--- src/rtl/spi_la_pkg.sv ---
// Shared constants for the SPI logic-analyzer capture path: state encoding,
// byte width and the post-capture frame counter ceiling.
package spi_la_pkg;

  localparam int BYTE_W = 8;

  localparam logic [1:0] ST_IDLE    = 2'd0;
  localparam logic [1:0] ST_ARMED   = 2'd1;
  localparam logic [1:0] ST_CAPTURE = 2'd2;
  localparam logic [1:0] ST_DONE    = 2'd3;

  localparam logic [BYTE_W-1:0] POST_FRAMES_MAX = 8'd255;

  typedef enum logic [1:0] {
    IDLE    = ST_IDLE,
    ARMED   = ST_ARMED,
    CAPTURE = ST_CAPTURE,
    DONE    = ST_DONE
  } cap_state_e;

endpackage

--- src/rtl/spi_capture_buf.sv ---
// DEPTH x 8 simple dual-port capture buffer: synchronous write, registered read.
// A read that hits the address being written in the same cycle returns the new byte.
module spi_capture_buf
  import spi_la_pkg::*;
#(
  parameter int DEPTH = 16,
  parameter int AW    = $clog2(DEPTH)
) (
  input  logic              clk,
  input  logic              rst,
  input  logic              we_i,
  input  logic [AW-1:0]     waddr_i,
  input  logic [BYTE_W-1:0] wdata_i,
  input  logic              re_i,
  input  logic [AW-1:0]     raddr_i,
  output logic [BYTE_W-1:0] rdata_o
);

  logic [BYTE_W-1:0] mem_q [DEPTH];
  logic [BYTE_W-1:0] rdata_q;

  // Storage is deliberately not reset.
  always_ff @(posedge clk) begin
    if (we_i) mem_q[waddr_i] <= wdata_i;
  end

  always_ff @(posedge clk or posedge rst) begin
    if (rst) begin
      rdata_q <= '0;
    end else if (re_i) begin
      rdata_q <= (we_i && (waddr_i == raddr_i)) ? wdata_i : mem_q[raddr_i];
    end
  end

  assign rdata_o = rdata_q;

endmodule

--- src/rtl/spi_capture_ctrl.sv ---
// Arm / trigger / capture / readout sequencer for one SPI byte decoder.
// Optional idle timeout in CAPTURE is built when SPI_CAPTURE_TIMEOUT_EN is defined.
module spi_capture_ctrl
  import spi_la_pkg::*;
#(
  parameter int DEPTH = 16,
`ifdef SPI_CAPTURE_TIMEOUT_EN
  parameter int TIMEOUT_CYCLES = 65535,
`endif
  parameter int AW = $clog2(DEPTH)
) (
  input  logic              clk,
  input  logic              rst,
  input  logic              arm,
  input  logic              abort,
  input  logic [BYTE_W-1:0] trig_byte,
  input  logic [BYTE_W-1:0] trig_mask,
  input  logic [AW:0]       capture_len,
  input  logic [BYTE_W-1:0] dec_data,
  input  logic              dec_valid,
  input  logic              dec_detected,
  output logic              dec_detect_only,
  output logic              busy,
  output logic              done,
  output logic              timeout,
  input  logic              rd_en,
  output logic [BYTE_W-1:0] rd_data,
  output logic              rd_valid,
  output logic              rd_empty,
  output logic [BYTE_W-1:0] post_frames,
  output cap_state_e        dbg_state
);

  localparam logic [AW:0] DEPTH_L = (AW + 1)'(DEPTH);
  localparam logic [AW:0] PTR_ONE = (AW + 1)'(1);

  cap_state_e        state_q, state_d;
  logic [AW:0]       wr_ptr_q, wr_ptr_d;
  logic [AW:0]       rd_ptr_q, rd_ptr_d;
  logic [AW:0]       len_q, len_d;
  logic [BYTE_W-1:0] post_q, post_d;
  logic              wen_q, wen_d;
  logic [AW-1:0]     waddr_q, waddr_d;
  logic [BYTE_W-1:0] wdata_q, wdata_d;
  logic              rd_valid_q, rd_valid_d;

  logic [AW:0] wr_next;
  logic [AW:0] len_eff;
  logic        trig_hit;
  logic        arm_accept;
  logic        rd_accept;
  logic        rd_empty_w;

  assign wr_next    = wr_ptr_q + PTR_ONE;
  assign len_eff    = ((capture_len == '0) || (capture_len > DEPTH_L)) ? DEPTH_L : capture_len;
  assign trig_hit   = ((dec_data ^ trig_byte) & trig_mask) == '0;
  assign arm_accept = arm && !abort && ((state_q == IDLE) || (state_q == DONE));
  assign rd_empty_w = (state_q != DONE) || (rd_ptr_q == wr_ptr_q);
  assign rd_accept  = rd_en && !rd_empty_w && !abort && !arm_accept;

`ifdef SPI_CAPTURE_TIMEOUT_EN
  localparam int TW = $clog2(TIMEOUT_CYCLES + 1);

  logic [TW-1:0] tmo_cnt_q;
  logic          tmo_flag_q;
  logic          tmo_fire;

  // A final byte landing on the limit cycle completes normally, not as a timeout.
  assign tmo_fire = (state_q == CAPTURE) && (tmo_cnt_q == TW'(TIMEOUT_CYCLES - 1)) &&
                    !(dec_valid && (wr_next == len_q));

  always_ff @(posedge clk or posedge rst) begin
    if (rst) begin
      tmo_cnt_q  <= '0;
      tmo_flag_q <= 1'b0;
    end else begin
      if (dec_detected || ((state_q != CAPTURE) && (state_d == CAPTURE))) tmo_cnt_q <= '0;
      else if (state_q == CAPTURE) tmo_cnt_q <= tmo_cnt_q + TW'(1);

      if (abort || arm_accept) tmo_flag_q <= 1'b0;
      else if (tmo_fire) tmo_flag_q <= 1'b1;
    end
  end

  assign timeout = tmo_flag_q;
`else
  assign timeout = 1'b0;
`endif

  always_comb begin
    state_d    = state_q;
    wr_ptr_d   = wr_ptr_q;
    rd_ptr_d   = rd_accept ? (rd_ptr_q + PTR_ONE) : rd_ptr_q;
    len_d      = len_q;
    post_d     = post_q;
    wen_d      = 1'b0;
    waddr_d    = wr_ptr_q[AW-1:0];
    wdata_d    = dec_data;
    rd_valid_d = rd_accept;

    if (abort) begin
      state_d = IDLE;
    end else if (arm_accept) begin
      state_d  = ARMED;
      wr_ptr_d = '0;
      rd_ptr_d = '0;
      post_d   = '0;
      len_d    = len_eff;
    end else begin
      unique case (state_q)
        ARMED: begin
          if (dec_valid && trig_hit) begin
            wen_d    = 1'b1;
            waddr_d  = '0;
            wr_ptr_d = PTR_ONE;
            state_d  = (len_q == PTR_ONE) ? DONE : CAPTURE;
          end
        end
        CAPTURE: begin
          if (dec_valid) begin
            wen_d    = 1'b1;
            wr_ptr_d = wr_next;
            if (wr_next == len_q) state_d = DONE;
          end
`ifdef SPI_CAPTURE_TIMEOUT_EN
          if (tmo_fire) state_d = DONE;
`endif
        end
        DONE: begin
          if (dec_detected && (post_q != POST_FRAMES_MAX)) post_d = post_q + 8'd1;
        end
        default: ;
      endcase
    end
  end

  always_ff @(posedge clk or posedge rst) begin
    if (rst) begin
      state_q    <= IDLE;
      wr_ptr_q   <= '0;
      rd_ptr_q   <= '0;
      len_q      <= '0;
      post_q     <= '0;
      wen_q      <= 1'b0;
      waddr_q    <= '0;
      wdata_q    <= '0;
      rd_valid_q <= 1'b0;
    end else begin
      state_q    <= state_d;
      wr_ptr_q   <= wr_ptr_d;
      rd_ptr_q   <= rd_ptr_d;
      len_q      <= len_d;
      post_q     <= post_d;
      wen_q      <= wen_d;
      waddr_q    <= waddr_d;
      wdata_q    <= wdata_d;
      rd_valid_q <= rd_valid_d;
    end
  end

  spi_capture_buf #(
    .DEPTH (DEPTH),
    .AW    (AW)
  ) u_buf (
    .clk     (clk),
    .rst     (rst),
    .we_i    (wen_q),
    .waddr_i (waddr_q),
    .wdata_i (wdata_q),
    .re_i    (rd_accept),
    .raddr_i (rd_ptr_q[AW-1:0]),
    .rdata_o (rd_data)
  );

  assign busy            = (state_q == ARMED) || (state_q == CAPTURE);
  assign dec_detect_only = !busy;
  assign done            = (state_q == DONE);
  assign rd_valid        = rd_valid_q;
  assign rd_empty        = rd_empty_w;
  assign post_frames     = post_q;
  assign dbg_state       = state_q;

endmodule

--- config.mk ---
export PLATFORM = ihp-sg13g2
export DESIGN_NAME = spi_capture_ctrl
export DESIGN_NICKNAME = d
export VERILOG_FILES = /design/src/rtl/spi_la_pkg.sv /design/src/rtl/spi_capture_buf.sv /design/src/rtl/spi_capture_ctrl.sv
export SDC_FILE = /design/constraint.sdc
export NUM_CORES = 1
export LEC_CHECK = 0
export BUFFER_PORTS_ARGS = -buffer_cell sg13g2_buf_4
export CAP_MARGIN = 0
export CORE_MARGIN = 18
export CORE_UTILIZATION = 53
export CTS_CLUSTER_SIZE = 8
export DETAILED_ROUTE_END_ITERATION = 7
export PLACE_DENSITY = 0.84
export SETUP_SLACK_MARGIN = 0.05
export SYNTH_ARGS = -nofsm -noshare
export SYNTH_HDL_FRONTEND = slang
export SYNTH_SLANG_ARGS = --single-unit
--- constraint.sdc ---
create_clock -name clk -period 1.3 [get_ports clk]
set_clock_uncertainty 0.2 [all_clocks]
set_input_delay 0.13 -clock clk [delete_from_list [all_inputs] [get_ports clk]]
set_output_delay 0.13 -clock clk [all_outputs]
set_load 0.02 [all_outputs]
[Word level (Yosys, flattened, before mapping)]
Memories as Yosys holds them, arrays and structs flattened. A register that Yosys moved wholly into a read port is not among the register bits.
Cells that the tools add are included.
Word-level totals
  memory bits (writable): 128
  input bits: 36
  memories kept: 1
  flip-flop bits (word level): 39
  output and inout bits: 24
Operators by class
  multiplexer cells: 29
  reductions and logical operators: 26
  $add $sub $neg: 3
  bitwise gates (word level): 3
  order comparisons: 1
  eq/ne operators: 13
Memories
  u_buf.mem_q: words 16, width 8, read ports 1, clocked after memory_dff 1, wr ports 1, RTL line spi_capture_buf.sv:19  | logic [BYTE_W-1:0] mem_q [DEPTH];
Operators by type and width (count)
  $mux 5: 7
  $mux 8: 3
  $mux 4: 4
  $ne 4x4->1 const B: 3
  $add 5x1->5 const B: 2
  $eq 5x5->1: 2
  $mux 2: 5
  $pmux 5 s2: 1
  $add 8x1->8 const B: 1
  $and 8x8->8: 1
  $logic_not 8->1: 1
  $ne 8x8->1 const B: 1
  $reduce_and 4->1: 2
  $xor 8x8->8: 1
  $logic_and 1x1->1: 7
  $mux 1: 7
  $ne 3x3->1 const B: 2
  $eq 5x1->1 const B: 1
  $gt 5x5->1 const B: 1
  $logic_not 5->1: 1
  $eq 2x2->1 const B: 2
  $logic_not 1->1: 4
  $logic_or 1x1->1: 4
  $pmux 2 s2: 1
  other kinds (10): 11

[Logic depth before layout (Yosys ltp)]
Gate-level depths: netlist (run 1).
  depth in word-level cells: 9
  mapped depth: 10
  gate-level depth less buffers: 6

[Cells and area by module]
A second synthesis (run 1) with hierarchy kept.
Second synthesis, totals
  cell total of the unflattened synthesis: 650
  area total of the unflattened synthesis: 15416.0 µm²
Modules (own cells, without submodules)
  spi_capture_buf: area each 11709.5 µm², times used 1, cells each 435
  spi_capture_ctrl: area each 3706.5 µm², times used 1, cells each 215

[Worst setup path after synthesis (run 1)]
No wires, ideal clock.
  kind: register to register
  from: register state_q[1], in the netlist dbg_state[1]
  to: register len_q[0]
  data arrival time: 1.210 ns
  data required time: 0.978 ns
  slack: -0.232 ns
  stages on the path, launching flop included: 7
  path buffers: 2
  cells stage by stage: dfrbpq_1 -> buf_8 -> xnor2_1 -> inv_1 -> nor3_2 -> buf_2 -> mux2_1
Between the ends
  word-level cells in the longest chain between the ends: 4
RTL lines
  from (decl): RTL line spi_capture_ctrl.sv:37  | cap_state_e state_q, state_d;
  from (signal assigned): RTL line spi_capture_ctrl.sv:149  | state_q <= state_d;
  $eq 2x2->1 / $logic_not 2->1 (equally long branches): RTL line spi_capture_ctrl.sv:57  | assign arm_accept = arm && !abort && ((state_q == IDLE) || (state_q == DONE));
  $logic_or 1x1->1 *: RTL line spi_capture_ctrl.sv:57
  $logic_and 1x1->1 *: RTL line spi_capture_ctrl.sv:57
  $reduce_and 2->1 (no source line) *
  to (signal assigned): RTL line spi_capture_ctrl.sv:152  | len_q <= len_d;
  to (decl): RTL line spi_capture_ctrl.sv:40  | logic [AW:0] len_q, len_d;
Every way passes the cells marked *; elsewhere a longest branch is shown, timed or not.
A chain may end at the register's enable or synchronous reset.

[Worst setup path in the final report (run 1)]
  from: register wr_ptr_q[4]
  to: output rd_empty
Between the ends
  word-level cells in the longest chain between the ends: 2
RTL lines
  from (decl): RTL line spi_capture_ctrl.sv:38  | logic [AW:0] wr_ptr_q, wr_ptr_d;
  from (signal assigned): RTL line spi_capture_ctrl.sv:150  | wr_ptr_q <= wr_ptr_d;
  $eq 5x5->1: RTL line spi_capture_ctrl.sv:58  | assign rd_empty_w = (state_q != DONE) || (rd_ptr_q == wr_ptr_q);
  $logic_or 1x1->1: RTL line spi_capture_ctrl.sv:58
  to (decl): RTL line spi_capture_ctrl.sv:29  | output logic rd_empty,
No other way between the ends.

==> run metrics, run 1 <==
die boundary width=206 µm; Period minus WS final=1.57 ns; setup ws final=-0.269 ns; Routed wire per std cell=between 30 and 40 µm; CP required=between 0.9 and 1 ns; Post-Layout Inst Area=between 20,000 and 25,000 µm²; CP Capture Type=output pin; initial antenna violation count=0; DR iter-0 viols=approximately 650; setup violators final=37; CTS HTree Levels=5; TritonCTS clock tree=built; status=complete, but fails checks; Synth Flop Type=dfrbpq_1; Synth Cell Area=15,300 µm²; LEAKAGE=688 nW; share of post-route cells with drive strength above 1=27.6%; worst path cell trace=xnor2_1 -> nand2_1 -> o21ai_1 -> buf_2 -> buf_8; Power, Total=about 14 mW; Setup CP Type=flip-flop to output pin; Worst path slowest cell=dfrbpq_1; reg-to-reg critical path endpoint=u_buf.rdata_o[7]; Nets=approximately 1,000; vias in the first global route=6,684; hold path depth=2; TAP cells=0; Remaining DRCs=0; Final Max Tran Viols=0; total track usage=10.9%; Via Count=roughly 6,700; Synth top cells by count=dfrbpq_1 (175), mux2_1 (132), buf_1 (44), nor2_1 (44), mux4_1 (32); Die ar.=between 40,000 and 50,000 µm²; clock latency on the worst-skew pair=around 0.38 ns; buffer and inverter count on the worst path=2; first-pass GRT wire length=around 52 mm; Mapped Cells=647; CP max FO=3; synth warn=1; r2r setup slk=-0.26 ns; HP Start=dec_data[5]; cells on worst reg2reg path=10; sequential area share after synthesis=between 50 and 60%; multi-input logic area=between 6000 and 7000 µm²; Detailed Place HPWL=roughly 21 mm; Post-Route WL=about 38 mm; worst ir drop on vdd=0.00840 V; Final Hold Vio Count=0; Fmax=~640 MHz; placed cell area=approximately 18,000 µm²; RSZ-0062 raised after global routing=true; num rows=44; worst reg2reg startpoint=rd_ptr_q[2]; routability cong.=0.552; ant diodes=0; I/O pin total=60; Yosys top cell area share=around 56%; crit path DAT=1.24 ns; syn avg cell area=23.6 µm²; CP delay by family, top=flip-flops; fillcell total=920; Clock Sinks=roughly 180; cell with the most instances after synthesis=dfrbpq_1; Stages on worst setup path=5; DRT Pass-1 Iters=5; Initial Util=~54%; CTS buffer count=49; Root Buffer=buf_8; clock buffer depth=3; Metal3 Wirelength=14.1 mm; CORE AREA=28,100 µm²; pins over their fanout limit=1; failing checks=fanout limit, setup timing; overflow left after global routing=0; Storage cell area=around 8600 µm²; synthesized flop and latch total=around 180; crit path launch=wr_ptr_q[4]; largest net degree at the start of global routing=17; largest area contributor in the netlist=dfrbpq_1; Unique masters post-synth=34; Hold EP=wdata_q[5]; period utilization=121%; Hold WC Path Type=input pin to flip-flop; P&R area growth vs syn=36.1%; Final ANT Viol Nets=0; port bufs=58; CP Launch Type=flip-flop; Slew HR=89.7%; Area contributors post-synth=dfrbpq_1 (56%), mux2_1 (16%), mux4_1 (8.0%); Max-cap violations=0; Worst-path clk slew=about 0.03 ns; Largest stage delay, worst path=between 0.2 and 0.25 ns; Metal2 WL=~20 mm; die height=slightly above 200 µm; Power per Cell Area=between 600 and 700 nW/µm²; routed wl Metal4=roughly 3.2 mm; vias per cell=between 6 and 7; Worst-Margin Slew=roughly 0.26 ns
layer usage:
| layer | GRT usage (%) | vias to the layer above | share of wire, % |
|---|---|---|---|
| Metal5 | 0 | - | 0.093 |
| Metal4 | 0.769 | 6 | 8.6 |
| Metal3 | 15.0 | 432 | 38 |
| Metal2 | 29.4 | 3274 | 54 |
| Metal1 | - | 3021 | - |
metrics by stage:
stage / hold WS (ns) / util, % / setup WS (ns) / std cells / TNS (ns)
6_report: 0.0299 / 73.9 / -0.269 / 987 / -5.50
2_1_floorplan: -0.0378 / - / -0.121 / 774 / -1.41
3_3_place_gp: 0.0279 / 62.9 / -0.0862 / 867 / -1.13
5_1_grt: -0.0204 / 73.9 / -0.381 / 987 / -7.23
3_5_place_dp: 0.0279 / 62.9 / -0.152 / 867 / -1.82
4_1_cts: 0.000180 / 72.5 / -0.155 / 976 / -1.51
placed cells by master, fill, tap and decap left out, types with 4 or more instances in the layout:
cell type,n
xnor2_1,16
a22oi_1,20
nand3_1,12
o21ai_1,8
mux4_1,32
a21oi_1,14
buf_16,22
buf_8,85
a21o_1,7
dlygate4sd3_1,26
nor3_2,14
nor2b_1,8
buf_1,56
nand2_1,10
dfrbpq_2,10
inv_1,24
nand2_2,9
nand3b_1,4
nand2b_1,4
tiehi,128
dfrbpq_1,165
buf_4,61
buf_2,13
nor2_2,23
xor2_1,16
a21oi_2,22
mux2_1,132
nor2_1,22
worst max path at each step:
stage | endpoint | slack (ns)
5_1_grt | rd_empty | -0.38
4_1_cts | rd_empty | -0.15
3_3_place_gp | u_buf.rdata_o[4] | -0.09
3_5_place_dp | u_buf.rdata_o[7] | -0.15
6_report | rd_empty | -0.27
2_1_floorplan | len_q[0] | -0.12
cell families (layout without fill, tap and decap cells):
| family | Yosys count | after routing | share of synthesized area (%) |
|---|---|---|---|
| muxes | 164 | 164 | 23.7 |
| buffers and inverters | 76 | 289 | 4.91 |
| AOI/OAI and AO/OA | 72 | 72 | 4.93 |
| and+or+nand+nor | 126 | 126 | 7.14 |
| DFF | 175 | 175 | 56.2 |
| xor gates and xnor gates | 32 | 32 | 3.04 |
| other | 2 | 129 | 0.0951 |
worst reg2reg max path, stage by stage, from the launching register on:
cell and delay (ns):
dfrbpq_2 0.20, buf_2 0.11, buf_16 0.10, xnor2_1 0.15, nand2_2 0.09, nor4_2 0.12
buf_4 0.16, buf_8 0.09, a21oi_2 0.04, a21oi_2 0.09, a21oi_2 0.08
report_power, final:
group	total (mW)	switching (mW)	internal (mW)
clock network	5.55	1.86	3.69
logic	0.788	0.404	0.384
registers	7.61	0.106	7.50
flip-flops by register name, summed over array words and instances, names as in the netlist:
register       cells
rd_ptr_q           5
waddr_q            4
post_frames        8
wr_ptr_q           5
u_buf.rdata_o      8
len_q              5
rd_valid           1
wen_q              1
wdata_q            8
u_buf.mem_q      128
dbg_state          2
repair_timing:
| action | 4_1_cts | 5_1_grt |
|---|---|---|
| endpoints found under the setup margin | 132 | 173 |
| endpoints found under the hold margin | 58 | 1 |
| hold buffers | 25 | 1 |
| pin swaps | 48 | 20 |
| setup buffers | 25 | 13 |
| gates resized for setup | 81 | 48 |
area by class of cell:
class | count | share of cell area, %
clock buffer | 49 | 7.24
clock inverter | 15 | 0.393
inverter | 11 | 0.323
multi-input combinational | 394 | 30.1
sequential | 175 | 41.4
tie | 129 | 4.51
timing repair buffer | 214 | 16.0
Note: power is estimated with default switching activity, not from simulation.
==> run 2: changes to the inputs <==
--- a/config.mk
+++ b/config.mk
@@ -7,11 +7,10 @@
 export LEC_CHECK = 0
 export BUFFER_PORTS_ARGS = -buffer_cell sg13g2_buf_4
 export CAP_MARGIN = 0
-export CORE_MARGIN = 18
 export CORE_UTILIZATION = 53
 export CTS_CLUSTER_SIZE = 8
 export DETAILED_ROUTE_END_ITERATION = 7
-export PLACE_DENSITY = 0.84
+export PLACE_DENSITY = 0.72
 export SETUP_SLACK_MARGIN = 0.05
 export SYNTH_ARGS = -nofsm -noshare
 export SYNTH_HDL_FRONTEND = slang
==> constraint.sdc (replaced) <==
create_clock -name clk -period 2 [get_ports clk]
set_clock_uncertainty 0.2 [all_clocks]
set_input_delay 0.2 -clock clk [delete_from_list [all_inputs] [get_ports clk]]
set_output_delay 0.2 -clock clk [all_outputs]
set_load 0.02 [all_outputs]
==> run metrics, run 2 (synthesis results as in run 1) <==
buffer and inverter count on the worst path=3; most used cell, CP=dlygate4sd3_1; placed insts=832; Worst-Margin Slew=~0.43 ns; CTS buffer count=49; Non-Filler Instances=920; worst ir drop on vdd=~0.0056 V; r2r setup slk=about 0.2 ns; Setup WS pre-CTS=0.242 ns; die boundary width=205 µm; TritonCTS clock tree=built; Final Max Tran Viols=0; Via Count=5,527; clock buffer depth=3; Clock Sinks=~180; Post-CTS Resized=0; DR iter-0 viols=approximately 280; initial antenna violation count=0; Post-Route WL=around 27 mm; Remaining DRCs=0; LEAKAGE=roughly 720 nW; share of post-route cells with drive strength above 1=13.8%; CP Launch Type=input pin; CTS HTree Levels=5; most flop-heavy register=u_buf.mem_q; largest net degree at the start of global routing=17; overflow left after global routing=0; worst reg2reg startpoint=dbg_state[1]; max layer used=Metal5; Max-cap violations=0; max reg flops=between 100 and 150; routed wl Metal4=around 630 µm; period utilization=around nine tenths; num rows=44; CP max FO=8; status=complete, but fails checks; crit path DAT=between 1.5 and 2 ns; postcts setup bufs=0; Min Hold Slack=0.0982 ns; port bufs=58; Post-Layout Inst Area=~19,000 µm²; Root Buffer=buf_8; reg-to-reg critical path endpoint=dbg_state[1]; Metal2 WL=14.3 mm; Period minus WS final=roughly 1.8 ns; CP Capture Type=flip-flop; Metal3 Wirelength=~12 mm; TAP cells=0; Setup CP Type=input pin to flip-flop; routability cong.=roughly 0.59; CORE AREA=28,100 µm²; Largest stage delay, worst path=0.41 ns; vias in the first global route=about 6,000; P&R area growth vs syn=23.3%; Final ANT Viol Nets=0; die height=around 200 µm; pins over their fanout limit=1; Routed wire per std cell=about 29 µm; DRT Pass-1 Iters=4; cells on worst reg2reg path=6; Slew HR=~83%; Worst path slowest cell=dlygate4sd3_1; vias per cell=6.01; clock latency on the worst-skew pair=0.38 ns; fillcell total=approximately 1,200; fin util=between 60% and 70%; Hold WC Path Type=input pin to flip-flop; first-pass GRT wire length=between 40 and 50 mm; RSZ-0062 raised after global routing=false; Power, Total=just under 9 mW; Detailed Place HPWL=~20 mm; total track usage=slightly below 9%; Final Hold Vio Count=0; commonest non-fill, non-tap cell in the layout=dfrbpq_1; CP delay by family, top=buffers and inverters; Setup TNS Final=0 ns; Initial Util=54.3%; CP required=2.05 ns; Fmax=553 MHz; Worst-path clk slew=0.03 ns; HP Start=trig_mask[0]; worst path cell trace=dlygate4sd3_1 -> buf_4 -> nand3b_1 -> a21oi_1 -> nand3_1 -> or2_1 -> a221oi_1 -> dlygate4sd3_1; failing checks=fanout limit; I/O pin total=60; Die ar.=between 40,000 and 50,000 µm²; Hold EP=wen_q; Power per Cell Area=470 nW/µm²; commonest cells after routing, fill and taps aside=dfrbpq_1 (175), mux2_1 (132), tiehi (128), buf_4 (61), buf_1 (56); Nets=roughly 940; setup ws final=about 0.19 ns; setup violators final=0; hold path depth=5; ant diodes=0; placed cell area=16,800 µm²
-- run 2: worst max-delay path by stage --
stage	from	endpoint	cells past startpoint
2_1_floorplan	dbg_state[1]	len_q[0]	6
3_3_place_gp	rd_ptr_q[2]	u_buf.rdata_o[5]	7
4_1_cts	rd_ptr_q[2]	rd_empty	4
3_5_place_dp	rd_ptr_q[2]	u_buf.rdata_o[5]	7
6_report	dec_valid	dbg_state[1]	8
5_1_grt	rd_ptr_q[2]	rd_empty	4
-- run 2: tightest hold or removal path: stages --
cell	delay, ns
buf_4	0.06
a22oi_1	0.05
nand2_1	0.07
or2_1	0.14
a21oi_1	0.09
-- run 2: metal layers --
layer,vias up,GRT usage (%)
Metal3,87,14.1
Metal4,2,0.436
Metal1,2874,-
Metal2,2564,21.6
Metal5,-,0
-- run 2: where the power goes --
| group | switching, mW | internal, mW |
|---|---|---|
| Sequential | 0.0562 | 4.87 |
| Combinational | 0.200 | 0.205 |
| Clock | 1.12 | 2.39 |
| Total | 1.38 | 7.47 |
-- run 2: layout make-up --
| cell class | count | area, µm² | area share [%] |
|---|---|---|---|
| clock buffers | 49 | 1500 | 8.00 |
| clock inverters | 15 | 81.6 | 0.434 |
| inverters | 11 | 59.9 | 0.318 |
| multi-input cells | 394 | 5920 | 31.5 |
| flip-flops and latches | 175 | 8570 | 45.6 |
| tie cells | 129 | 936 | 4.98 |
| repair buffers | 147 | 1740 | 9.24 |
-- run 2: timing repair --
item	4_1_cts	5_1_grt
hold endpoints to repair	36	0
setup endpoints to repair	0	0
hold buffers	24	0
==> run 3: changes to the inputs <==
--- a/config.mk
+++ b/config.mk
@@ -5,6 +5,7 @@
 export SDC_FILE = /design/constraint.sdc
 export NUM_CORES = 1
 export LEC_CHECK = 0
+export ABC_AREA = 1
 export BUFFER_PORTS_ARGS = -buffer_cell sg13g2_buf_4
 export CAP_MARGIN = 0
 export CORE_UTILIZATION = 53
==> run metrics, run 3 <==
Yosys top cell area share=a little under three fifths; clock buffer depth=3; CP Capture Type=flip-flop; CTS HTree Levels=5; max reg flops=approximately 130; DR iter-0 viols=433; num rows=44; worst path cell trace=nand3_1 -> nor2_1 -> xnor2_1 -> xnor2_1 -> nand3b_1 -> nand2_1 -> nand2_1 -> a21oi_1 -> dlygate4sd3_1; Synth top cells by count=o21ai_1 (180), dfrbpq_1 (175), nand2_1 (161); sequential area share after synthesis=between 50% and 60%; Worst-path clk slew=around 0.030 ns; total track usage=around 10%; Hold WC Path Type=input pin to flip-flop; placed insts=1,233; LEAKAGE=between 600 and 700 nW; syn avg cell area=roughly 15 µm²; port bufs=58; HP Start=rd_en; Root Buffer=buf_8; period utilization=approximately 90%; cells on worst reg2reg path=9; Sw Pwr=between 1.5 and 2 mW; P&R area growth vs syn=25.8%; RSZ-0062 raised after global routing=false; Largest stage delay, worst path=0.38 ns; Initial Util=a little over half; first-pass GRT wire length=roughly 50 mm; clock latency on the worst-skew pair=between 0.3 and 0.4 ns; Setup CP Type=flip-flop to flip-flop; Final ANT Viol Nets=0; Power per Cell Area=524 nW/µm²; crit path DAT=roughly 1.9 ns; cell with the most instances after synthesis=o21ai_1; Worst path slowest cell=dlygate4sd3_1; Synth Flop Type=dfrbpq_1; Die ar.=between 40,000 and 50,000 µm²; I/O pin total=60; TAP cells=0; Nets=between 1,000 and 1,500; Post-Route WL=roughly 32 mm; fillcell total=1,361; r2r setup slk=about 0.2 ns; TritonCTS clock tree=built; routability cong.=around 0.48; multi-input logic area=roughly 6000 µm²; Final Hold Vio Count=0; CP Launch Type=flip-flop; Area contributors post-synth=dfrbpq_1 (55%), o21ai_1 (11%), nand2_1 (7.5%); CP max FO=8; Storage cell area=roughly 8600 µm²; ant diodes=0; Clock Sinks=between 150 and 200; die boundary width=between 200 and 250 µm; Final Max Tran Viols=0; Detailed Place HPWL=23.8 mm; Clock Power Share=34.6%; Slew HR=~86%; sw frac=between 10% and 20%; largest net degree at the start of global routing=17; Synth Cell Area=15,500 µm²; Period minus WS final=roughly 1.8 ns; Comb power frac=11.1%; most flop-heavy register=u_buf.mem_q; largest area contributor in the netlist=dfrbpq_1; Power, Total=between 10 and 15 mW; worst ir drop on vdd=0.00770 V; DRT Pass-1 Iters=5; CTS buffer count=49; status=complete, but fails checks; die height=around 210 µm; Routed wire per std cell=between 20 and 25 µm; Fmax=554 MHz; commonest non-fill, non-tap cell in the layout=o21ai_1; worst reg2reg startpoint=wr_ptr_q[0]; Via Count=~7,600; Hold EP=rd_ptr_q[1]; share of post-route cells with drive strength above 1=9.61%; Int Power=between 8 and 9 mW; Min Hold Slack=about 0.078 ns; synth warn=1; commonest cells after routing, fill and taps aside=o21ai_1 (180), dfrbpq_1 (175), nand2_1 (161), tiehi (128), inv_1 (104); reg-to-reg critical path endpoint=dbg_state[1]; buffer and inverter count on the worst path=1; Setup TNS Final=0 ns; initial antenna violation count=0; fin util=~69%; Worst-Margin Slew=between 0.3 and 0.4 ns; CORE AREA=between 20,000 and 30,000 µm²; overflow left after global routing=0; failing checks=fanout limit; synthesized flop and latch total=about 180; CP delay by family, top=simple AND/OR/NAND/NOR gates; vias in the first global route=around 7,500; pins over their fanout limit=1; CP required=2.05 ns; setup violators final=0; Max-cap violations=0; Remaining DRCs=0; Unique masters post-synth=31; Mapped Cells=just over 1,000; hold path depth=7; Non-Filler Instances=between 1,000 and 1,500; Seq pwr share=a little over half; vias per cell=5.73
==> run 3: cell count changes after synthesis, moves of 19 or more <==
| cell | change |
|---|---|
| nand2b_1 | +49 |
| mux2_1 | -132 |
| mux4_1 | -32 |
| nand2_1 | +143 |
| nand3_1 | +78 |
| a21oi_1 | +48 |
| o21ai_1 | +172 |
| a22oi_1 | -19 |
| inv_1 | +78 |
==> run 3: logic make-up after synthesis <==
family                 share of synthesized area, %
XOR/XNOR                                       1.59
flip-flops                                     55.2
buffers and inverters                          6.49
other                                        0.0934
AND/OR/NAND/NOR                                21.3
AO/OA/AOI/OAI                                  15.4
==> run 3: worst min-delay path: stages <==
cell and delay [ns]:
buf_4 0.06, inv_1 0.04, nor3_2 0.04, nand3_1 0.10, nor2_1 0.07, nor2_1 0.07
nor3_1 0.04
==> run 3: layout make-up <==
cell class	count	area share, %
clock buffers	49	7.69
tie cells	129	4.79
repair buffers	187	10.3
flip-flops and latches	175	43.8
inverters	91	2.55
clock inverters	15	0.417
multi-input cells	676	30.4
==> run 3: power groups by stage <==
stage | Sequential (mW) | Clock, mW | Combinational [mW]
5_1_grt | 5.61 | 3.73 | 1.27
2_1_floorplan | 5.56 | 0 | 0.721
3_5_place_dp | 5.61 | 0 | 1.09
6_report | 5.56 | 3.55 | 1.14
3_3_place_gp | 5.60 | 0 | 1.06
4_1_cts | 5.57 | 3.57 | 1.13
==> run 3: through the flow <==
stage | instance area (µm²) | setup WS, ns
floorplan | 16500 | 0.571
global placement | 17600 | 0.426
detailed placement | 17600 | 0.349
CTS | 19500 | 0.169
global route | 19600 | 0.0710
finish | 19600 | 0.194
==> run 3: how the worst max path moves through the flow <==
stage | end | cells after the start | slack, ns | start
after CTS | len_q[0] | 10 | 0.17 | dbg_state[1]
after detailed placement | u_buf.rdata_o[1] | 9 | 0.35 | rd_ptr_q[2]
final | dbg_state[1] | 9 | 0.19 | wr_ptr_q[0]
after floorplan | dbg_state[0] | 1 | 0.57 | rst
after global routing | dbg_state[1] | 9 | 0.07 | wr_ptr_q[0]
after global placement | rd_ptr_q[4] | 9 | 0.43 | dbg_state[0]
==> run 3: layer usage <==
| metal | vias up | part of all wire [%] | wire, µm | global-route usage [%] |
|---|---|---|---|---|
| Metal1 | 3943 | - | - | - |
| Metal3 | 225 | 42 | 13400 | 15.7 |
| Metal5 | - | 0.24 | 77 | 0 |
| Metal4 | 7 | 5.2 | 1660 | 0.480 |
| Metal2 | 3397 | 53 | 16800 | 25.7 |
==> run 3: repair_timing <==
action                     4_1_cts  5_1_grt
setup endpoints to repair        0        2
setup buffers                    0        1
hold endpoints to repair        25        0
resized for setup                0        1
hold buffers                    24        0
